## src/rtl/cla_serial_adder_ctrl_pkg.sv

```systemverilog
// Shared types and constants for the nibble-serial CLA add/subtract controller.
package cla_serial_adder_ctrl_pkg;

  localparam int unsigned NIB_W = 4;

  typedef enum logic [1:0] {
    ST_IDLE = 2'd0,
    ST_RUN  = 2'd1,
    ST_DONE = 2'd2
  } state_t;

  localparam logic OP_ADD = 1'b0;
  localparam logic OP_SUB = 1'b1;

  // Nibble index width: clog2 of the slice count, never below one bit.
  function automatic int unsigned idx_width(input int unsigned nibbles);
    return (nibbles > 1) ? $clog2(nibbles) : 1;
  endfunction

endpackage

```

## src/rtl/cla_serial_adder_ctrl_if.sv

```systemverilog
// Start/busy/done operation bus between the operand source and the controller.
interface cla_serial_adder_ctrl_if #(
  parameter int unsigned NIBBLES = 4
);
  localparam int unsigned W = 4 * NIBBLES;

  logic         start;
  logic         op_sub;
  logic [W-1:0] a;
  logic [W-1:0] b;
  logic         c_in;
  logic         busy;
  logic         done;
  logic [W-1:0] sum;
  logic         c_out;
  logic         overflow;

  modport master (
    output start, op_sub, a, b, c_in,
    input  busy, done, sum, c_out, overflow
  );

  modport slave (
    input  start, op_sub, a, b, c_in,
    output busy, done, sum, c_out, overflow
  );
endinterface

```

## src/rtl/cla_serial_adder_ctrl_cla4.sv

```systemverilog
// Purely combinational 4-bit carry look-ahead adder slice.
module carry_look_ahead_adder_4b (
  input  logic [3:0] a,
  input  logic [3:0] b,
  input  logic       c_in,
  output logic [3:0] sum,
  output logic       c_out
);
  logic [3:0] g;
  logic [3:0] p;
  logic [4:0] c;

  assign g = a & b;
  assign p = a ^ b;

  // Every carry is formed directly from generate/propagate terms and c_in.
  assign c[0] = c_in;
  assign c[1] = g[0] | (p[0] & c[0]);
  assign c[2] = g[1] | (p[1] & g[0]) | (p[1] & p[0] & c[0]);
  assign c[3] = g[2] | (p[2] & g[1]) | (p[2] & p[1] & g[0])
              | (p[2] & p[1] & p[0] & c[0]);
  assign c[4] = g[3] | (p[3] & g[2]) | (p[3] & p[2] & g[1])
              | (p[3] & p[2] & p[1] & g[0]) | (p[3] & p[2] & p[1] & p[0] & c[0]);

  assign sum   = p ^ c[3:0];
  assign c_out = c[4];
endmodule

```

## src/rtl/cla_serial_adder_ctrl.sv

```systemverilog
// Nibble-serial W-bit add/subtract built on one shared 4-bit CLA slice, LSB first.
module cla_serial_adder_ctrl
  import cla_serial_adder_ctrl_pkg::*;
#(
  parameter int unsigned NIBBLES = 4
) (
  input  logic                  clk,
  input  logic                  rst_n,
  cla_serial_adder_ctrl_if.slave bus
);
  localparam int unsigned W     = NIB_W * NIBBLES;
  localparam int unsigned IDX_W = idx_width(NIBBLES);
  localparam int unsigned SH_W  = IDX_W + 2;

  state_t           state;
  logic [W-1:0]     a_reg;
  logic [W-1:0]     b_reg;
  logic             carry_reg;
  logic [IDX_W-1:0] idx;
  logic             busy_q;
  logic             done_q;
  logic [W-1:0]     sum_q;
  logic             c_out_q;
  logic             overflow_q;

  logic [SH_W-1:0]  shamt_c;
  logic [3:0]       slice_a_c;
  logic [3:0]       slice_b_c;
  logic [3:0]       slice_sum_c;
  logic             slice_co_c;

  // Nibble select: bit offset of the current slice within the operand.
  assign shamt_c   = {idx, 2'b00};
  assign slice_a_c = 4'(a_reg >> shamt_c);
  assign slice_b_c = 4'(b_reg >> shamt_c);

  carry_look_ahead_adder_4b u_slice (
    .a     (slice_a_c),
    .b     (slice_b_c),
    .c_in  (carry_reg),
    .sum   (slice_sum_c),
    .c_out (slice_co_c)
  );

  // Operation sequencer: latch operands, walk nibbles, then pulse done.
  always_ff @(posedge clk or negedge rst_n) begin
    if (!rst_n) begin
      state      <= ST_IDLE;
      a_reg      <= '0;
      b_reg      <= '0;
      carry_reg  <= 1'b0;
      idx        <= '0;
      busy_q     <= 1'b0;
      done_q     <= 1'b0;
      sum_q      <= '0;
      c_out_q    <= 1'b0;
      overflow_q <= 1'b0;
    end else begin
      case (state)
        ST_IDLE: begin
          if (bus.start) begin
            a_reg     <= bus.a;
            b_reg     <= (bus.op_sub == OP_SUB) ? ~bus.b : bus.b;
            carry_reg <= (bus.op_sub == OP_SUB) ? 1'b1 : bus.c_in;
            idx       <= '0;
            sum_q     <= '0;
            busy_q    <= 1'b1;
            state     <= ST_RUN;
          end
        end
        ST_RUN: begin
          sum_q     <= (sum_q & ~(W'(4'hF) << shamt_c)) | (W'(slice_sum_c) << shamt_c);
          carry_reg <= slice_co_c;
          if (idx == IDX_W'(NIBBLES - 1)) begin
            c_out_q    <= slice_co_c;
            overflow_q <= (a_reg[W-1] ~^ b_reg[W-1]) & (slice_sum_c[3] ^ a_reg[W-1]);
            done_q     <= 1'b1;
            state      <= ST_DONE;
          end else begin
            idx <= IDX_W'(idx + 1'b1);
          end
        end
        ST_DONE: begin
          done_q <= 1'b0;
          busy_q <= 1'b0;
          state  <= ST_IDLE;
        end
        default: begin
          done_q <= 1'b0;
          busy_q <= 1'b0;
          state  <= ST_IDLE;
        end
      endcase
    end
  end

  assign bus.busy     = busy_q;
  assign bus.done     = done_q;
  assign bus.sum      = sum_q;
  assign bus.c_out    = c_out_q;
  assign bus.overflow = overflow_q;
endmodule
```

## src/flat_wrapper.sv

```systemverilog
// flat-port wrapper written by rule: the top's interface ports become plain ports
module cla_serial_adder_ctrl_flat import cla_serial_adder_ctrl_pkg::*;
#(
  parameter int unsigned NIBBLES = 4
)
  (clk, rst_n, bus_start, bus_op_sub, bus_a, bus_b, bus_c_in, bus_busy, bus_done, bus_sum, bus_c_out, bus_overflow);
  cla_serial_adder_ctrl_if #(.NIBBLES(NIBBLES)) bus_i ();
  input  logic clk;
  input  logic rst_n;
  input wire logic [$bits(bus_i.start)-1:0] bus_start;
  input wire logic [$bits(bus_i.op_sub)-1:0] bus_op_sub;
  input wire logic [$bits(bus_i.a)-1:0] bus_a;
  input wire logic [$bits(bus_i.b)-1:0] bus_b;
  input wire logic [$bits(bus_i.c_in)-1:0] bus_c_in;
  output wire logic [$bits(bus_i.busy)-1:0] bus_busy;
  output wire logic [$bits(bus_i.done)-1:0] bus_done;
  output wire logic [$bits(bus_i.sum)-1:0] bus_sum;
  output wire logic [$bits(bus_i.c_out)-1:0] bus_c_out;
  output wire logic [$bits(bus_i.overflow)-1:0] bus_overflow;
  assign bus_i.start = bus_start;
  assign bus_i.op_sub = bus_op_sub;
  assign bus_i.a = bus_a;
  assign bus_i.b = bus_b;
  assign bus_i.c_in = bus_c_in;
  assign bus_busy = bus_i.busy;
  assign bus_done = bus_i.done;
  assign bus_sum = bus_i.sum;
  assign bus_c_out = bus_i.c_out;
  assign bus_overflow = bus_i.overflow;
  cla_serial_adder_ctrl #(.NIBBLES(NIBBLES)) u_core (.clk(clk), .rst_n(rst_n), .bus(bus_i));
endmodule
```

## config.mk

```make
export PLATFORM = ihp-sg13g2
export DESIGN_NAME = cla_serial_adder_ctrl_flat
export DESIGN_NICKNAME = d
export VERILOG_FILES = /design/src/rtl/cla_serial_adder_ctrl_pkg.sv /design/src/rtl/cla_serial_adder_ctrl_if.sv /design/src/rtl/cla_serial_adder_ctrl_cla4.sv /design/src/rtl/cla_serial_adder_ctrl.sv /design/src/flat_wrapper.sv
export SDC_FILE = /design/constraint.sdc
export NUM_CORES = 1
export LEC_CHECK = 0
export ABC_AREA = 0
export BUFFER_PORTS_ARGS = -buffer_cell sg13g2_buf_2
export CORE_MARGIN = 17
export CORE_UTILIZATION = 55
export CTS_CLUSTER_DIAMETER = 200
export DETAILED_ROUTE_END_ITERATION = 6
export PLACE_DENSITY = 0.86
export SYNTH_ARGS = -nofsm -noshare
export SYNTH_HDL_FRONTEND = slang
export SYNTH_SLANG_ARGS = --single-unit
```

## constraint.sdc

```tcl
create_clock -name clk -period 2.1 [get_ports clk]
set_input_delay 0.315 -clock clk [delete_from_list [all_inputs] [get_ports clk]]
set_output_delay 0.315 -clock clk [all_outputs]
set_load 0.1 [all_outputs]
```

Yosys cells after proc, flatten, opt, wreduce, memory -nomap -nowiden
Index checks and enable logic that the tools add are counted.
{"block": "word_totals", "reg_bits": 57, "input_bits": 37, "output_inout_bits": 20, "wordCells": 83}
{"block": "op_classes", "addsub": 1, "n_eq_ne": 5, "shift": 4, "muxes": 16, "bitwise_logic": 38, "reduce_logical": 9}
{"op": "16-bit 2-to-1 mux", "count": 2}
{"op": "16-bit NOT", "count": 2}
{"op": "16-bit one-hot mux with 2 select lines", "count": 1}
{"op": "16-bit by 4-bit right shift with 4-bit output", "count": 2}
{"op": "1-bit bitwise AND", "count": 17}
{"op": "16-bit bitwise AND", "count": 1}
{"op": "16-bit OR", "count": 1}
{"op": "4-bit by 4-bit left shift with 16-bit output", "count": 1}
{"op": "4-bit by 4-bit left shift with 16-bit output, first input constant", "count": 1}
{"op": "2-bit AND reduction", "count": 6}
{"op": "1-bit OR", "count": 10}
{"op": "2-bit 2-to-1 mux", "count": 4}
{"op": "2-bit one-hot mux with 2 select lines", "count": 2}
{"op": "4-bit XOR", "count": 2}
{"op": "1-bit one-hot mux with 2 select lines", "count": 3}
{"op": "4-bit bitwise AND", "count": 1}
{"op": "1-bit 2-to-1 mux", "count": 4}
{"op": "2-bit inequality test, second input constant", "count": 2}
{"op": "3-bit AND reduction", "count": 1}
{"op": "2-bit by 1-bit adder with 2-bit output, second input constant", "count": 1}
{"op": "2-bit by 1-bit == test with 1-bit output, second input constant", "count": 1}
{"op": "2-bit == test, second input constant", "count": 1}
{"op": "2-bit zero test", "count": 1}
{"op": "2-bit by 1-bit inequality test with 1-bit output, second input constant", "count": 1}
{"op": "other kinds (4)", "count": 5}

Depth between registers and ports, before layout
{"block": "logic_depth", "word_depth": 10, "mapped_depth": 10, "mapped_depth_nobuf": 7}

Hierarchy
Synthesis repeated with hierarchy kept, for this count alone.
{"block": "unflattened", "cells_unflattened": 233, "hier_area_um2": 5082.0}
{"module": "cla_serial_adder_ctrl", "instances": 1, "cells_per_inst": 211, "area_each_um2": 4842.5, "seq_area_each_um2": 2792.4}
{"module": "carry_look_ahead_adder_4b", "instances": 1, "cells_per_inst": 22, "area_each_um2": 239.5, "seq_area_each_um2": 0.0}

Least setup slack after synthesis
OpenSTA, ideal clock, no wires.
{"block": "synth_path", "path_kind": "register to register", "start": "reg u_core.idx[1]", "end": "reg u_core.overflow_q, in the netlist u_core.bus.overflow", "setup_time_ns": 0.121, "t_arrival_ns": 1.587, "required_ns": 1.979, "setup_slack_ns": 0.392, "path_stages_with_launch": 9, "n_path_buf": 1, "synth_period_minus_slack_ns": 1.708, "cell_sequence": "dfrbpq_1 buf_16 mux4_1 xor2_1 nor3_1 a221oi_1 nand4_1 or4_1 nand3_1"}
{"block": "synth_via", "elab_chain_len": 9, "elab_cells_between_ends": 17, "cone_classes": "1 x eq/ne; 2 x shift; 13 x bitwise; 1 x reduce/logical"}
{"element": "start: declaration", "line_no": "cla_serial_adder_ctrl.sv:19", "rtl": "logic [IDX_W-1:0] idx;"}
{"element": "start signal: assignment", "line_no": "cla_serial_adder_ctrl.sv:80", "rtl": "idx <= IDX_W'(idx + 1'b1);"}
{"element": "16-bit by 4-bit right shift with 4-bit output (on tied branches)", "line_no": "cla_serial_adder_ctrl.sv:34, cla_serial_adder_ctrl.sv:35"}
{"element": "4-bit XOR / 4-bit bitwise AND (equally long branches)", "line_no": "cla_serial_adder_ctrl_cla4.sv:14, cla_serial_adder_ctrl_cla4.sv:13"}
{"element": "1-bit bitwise AND (on tied branches)", "line_no": "cla_serial_adder_ctrl_cla4.sv:20, cla_serial_adder_ctrl_cla4.sv:21"}
{"element": "1-bit OR (tied with other cells)", "line_no": "cla_serial_adder_ctrl_cla4.sv:20", "rtl": "assign c[3] = g[2] | (p[2] & g[1]) | (p[2] & p[1] & g[0])"}
{"element": "1-bit OR / 1-bit bitwise AND (equally long branches)", "line_no": "cla_serial_adder_ctrl_cla4.sv:20, cla_serial_adder_ctrl_cla4.sv:21"}
{"element": "1-bit OR", "line_no": "cla_serial_adder_ctrl_cla4.sv:21", "rtl": "| (p[2] & p[1] & p[0] & c[0]);"}
{"element": "4-bit XOR", "line_no": "cla_serial_adder_ctrl_cla4.sv:25", "rtl": "assign sum = p ^ c[3:0];"}
{"element": "1-bit XOR", "line_no": "cla_serial_adder_ctrl.sv:76", "rtl": "overflow_q <= (a_reg[W-1] ~^ b_reg[W-1]) & (slice_sum_c[3] ^ a_reg[W-1]);"}
{"element": "1-bit bitwise AND", "line_no": "cla_serial_adder_ctrl.sv:76"}
{"element": "end signal: assignment", "line_no": "cla_serial_adder_ctrl.sv:76"}
{"element": "end: declaration", "line_no": "cla_serial_adder_ctrl.sv:24", "rtl": "logic overflow_q;"}
Parallel ways exist; a longest one is shown, timed or not.
A chain may end at the register's enable or synchronous reset.

Final worst setup path
{"block": "layout_path", "start": "reg u_core.idx[0]", "end": "reg u_core.overflow_q, in the netlist u_core.bus.overflow"}
The elaborated chain is that of the path after synthesis.

==> impl_results.md <==
- Crit share post-route: 0.9276
- Fin area: 0.006026 mm²
- Number of remaining DRC errors: 0
- RR Startpoint: u_core.idx[0]
- CP max FO: 8
- WP depth: 9
- Crit. End Element: register
- Critical path's top delay family: simple AND/OR/NAND/NOR gates
- Post-synthesis simple-gate area fraction: 0.1241
- First-pass GRT wire length: 14030 µm
- Routed vias: 2054
- Diodes inserted: 0
- TNS Setup: 0 ns
- Fin. Hold Viols: 0
- Hold Path Depth: 2
- Total Routing Usage GR: 0.07616
- Fill cell count: 423
- Initial DRC Count: 158
- CTS tree: done
- Register area share after synthesis: 0.5522
- Pwr dens: 880.9 mW/mm²
- Reg2reg setup slack: 0.15 ns
- Clock buffer count from CTS: 17
- Well tap count: 0
- Max-slew headroom: 0.8863
- Critical path launch point type: register
- Post-synthesis compound-gate area fraction: 0.1030
- Peak VDD IR: 8877 µV
- Antenna Nets Post-Route: 0
- Height of the chip: 129.9 µm
- Final Critical Period: 1.948 ns
- Drt first pass iters: 4
- Mux share of post-synthesis cell area: 0.1177
- Total gr overflow: 0
- Die ar.: 0.01687 mm²
- Post-synth cell types: 26
- WP buf/inv: 2
- GP Congestion: 0.5147
- Num rows: 24
- Status: complete, but fails checks
- Post-Syn Nets: 287
- Root buffer cell: buf_4
- I/O Buffers: 56
- Starting Density: 0.5835
- Post-CTS setup buffer count: 0
- Vias in the first global route: 2147
- Chip width: 129.9 µm
- Worst-Skew Late Latency: 0.33 ns
- Syn Inst Count: 250
- Ratio of cells with drive above 1 in the final layout: 0.2180
- Worst R2R End: u_core.bus.overflow
- Max Slew Vio Count: 0
- Crit path largest cell delay: 0.35 ns
- RSZ-0062 raised after global routing: no
- Post-Syn Area per Cell: 20.23 µm²
- CTS Hold Bufs: 0
- Area Growth Syn to Fin: 19.16%
- Worst Setup SP: u_core.idx[0]
- Final setup skew: 0.002907 ns
- Clock tree buffer depth: 2
- Final #Nets: 376
- Yosys reg bits: 57
- Largest family of logic cells by synthesized area: simple AND/OR/NAND/NOR gates
- DP HPWL: 7234 µm
- Worst r2r path cells: 9
- XOR/XNOR share of the synthesized area: 0.06315
- Top-level I/O count: 57
- Pins over their fanout limit: 1
- Failing checks: fanout limit
- # setup viols final: 0
- Area of the core: 0.008666 mm²
- Area of the multi-input gates: 0.002063 mm²
- Crit path kind: reg -> reg
- Max-cap viol count: 0
- Final WL: 8957 µm
- Syn. warnings: 1
- Register area: 0.002792 mm²
- Worst-path clk slew: 0.03 ns
- Post-Syn Area: 0.005057 mm²
- Cell Chain, Critical Path: buf_1 > mux4_1 > xor2_1 > nor3_1 > a221oi_1 > nand4_1 > buf_1 > nand4_1 > nand3_1
- Critical Path RT: 2.30 ns
- Leak: 0.2013 µW
- Worst Setup EP: u_core.bus.overflow
- Routed wire per std cell: 26.04 µm
- Initial antenna violation count: 0
- H-Tree Depth: 4
- Number of clock sinks: 57
- Slowest cell on the critical path: dfrbpq_1
- Post-placement cell area: 0.005596 mm²
- Min-delay worst type: in -> reg
- Resized cells post-CTS: 0
- Largest net degree at the start of global routing: 17
- FMAX: 513.4 MHz
- Routed vias/inst: 5.971
- Worst-margin pin slew: 0.2850 ns
- Crit path DAT: 2.15 ns
[cells in the mapped netlist]
cell / number / area, µm²
nand2b_1: 6 / 54.43
nand3_1: 7 / 63.50
inv_1: 5 / 27.22
a221oi_1: 2 / 29.03
buf_8: 2 / 47.17
a21o_1: 8 / 101.6
nor2b_1: 3 / 27.22
or4_2: 1 / 16.33
nand4_1: 3 / 32.66
nand2_1: 24 / 174.2
buf_2: 1 / 9.072
dfrbpq_1: 57 / 2792
and3_1: 2 / 25.40
o21ai_1: 24 / 217.7
or2_1: 2 / 18.14
or4_1: 1 / 14.52
and2_1: 5 / 45.36
buf_16: 1 / 45.36
xnor2_1: 21 / 304.8
nor3_1: 2 / 18.14
mux4_1: 8 / 304.8
mux2_1: 16 / 290.3
nor2_1: 19 / 137.9
buf_1: 10 / 72.58
a21oi_1: 19 / 172.4
xor2_1: 1 / 14.52
[power by group]
| part | switching, µW | internal, µW | total [µW] |
|---|---|---|---|
| Combinational | 1270 | 829 | 2100 |
| Clock | 299 | 582 | 881 |
| Sequential | 219 | 2110 | 2330 |
| Total | 1790 | 3520 | 5310 |
[worst min path at each step]
stage | startpoint | to | slack (ns)
floorplan | u_core.b_reg[10] | u_core.b_reg[10] | 0.28
global placement | u_core.bus.sum[5] | u_core.bus.sum[5] | 0.27
detailed placement | u_core.bus.c_out | u_core.bus.c_out | 0.28
CTS | rst_n | u_core.b_reg[10] | 0.16
global route | bus_a[9] | u_core.a_reg[9] | 0.14
finish | bus_a[15] | u_core.a_reg[15] | 0.17
[placed cells by master (no fill, tap or decap), drive strengths merged]
cell type,instances
or2,2
mux2,16
or4,2
xor2,1
a221oi,2
nand2b,6
nor2b,3
nand2,24
a21o,8
and3,2
inv,12
dfrbpq,57
mux4,8
nor2,19
and2,5
nor3,2
nand4,3
xnor2,21
buf,101
nand3,7
a21oi,19
o21ai,24
[routing by layer]
metal	part of all wire	wire length [µm]	track usage	vias to the layer above
Metal5	0	0	0	-
Metal1	-	-	-	1111
Metal4	0.030	272	0.002203	0
Metal3	0.42	3778	0.1131	45
Metal2	0.55	4906	0.2010	898
[cell type report]
type,count,share of cell area
Timing Repair Buffer,84,0.1183
Sequential cell,57,0.4634
Multi-Input combinational cell,174,0.3424
Inverter,5,0.004517
Clock buffer,17,0.06504
Clock inverter,7,0.006323
[cells by family (layout without fill, tap and decap cells)]
group | after synthesis | in the layout
xor+xnor | 22 | 22
mux | 24 | 24
simple gates | 75 | 75
compound gates | 53 | 53
buf+inv | 19 | 113
flops | 57 | 57
[metrics by stage]
step | setup slack [ns] | util | total power, µW | instances | hold WS (ns)
2_1_floorplan | 0.3921 | - | 3983 | 250 | 0.2810
3_3_place_gp | 0.3765 | 0.6457 | 4328 | 320 | 0.2712
3_5_place_dp | 0.1908 | 0.6457 | 4427 | 320 | 0.2765
4_1_cts | 0.1710 | 0.6954 | 5326 | 344 | 0.1572
5_1_grt | 0.005402 | 0.6954 | 5582 | 344 | 0.1431
6_report | 0.1521 | 0.6954 | 5308 | 344 | 0.1743
No activity file was read; power rests on OpenSTA's default activity.
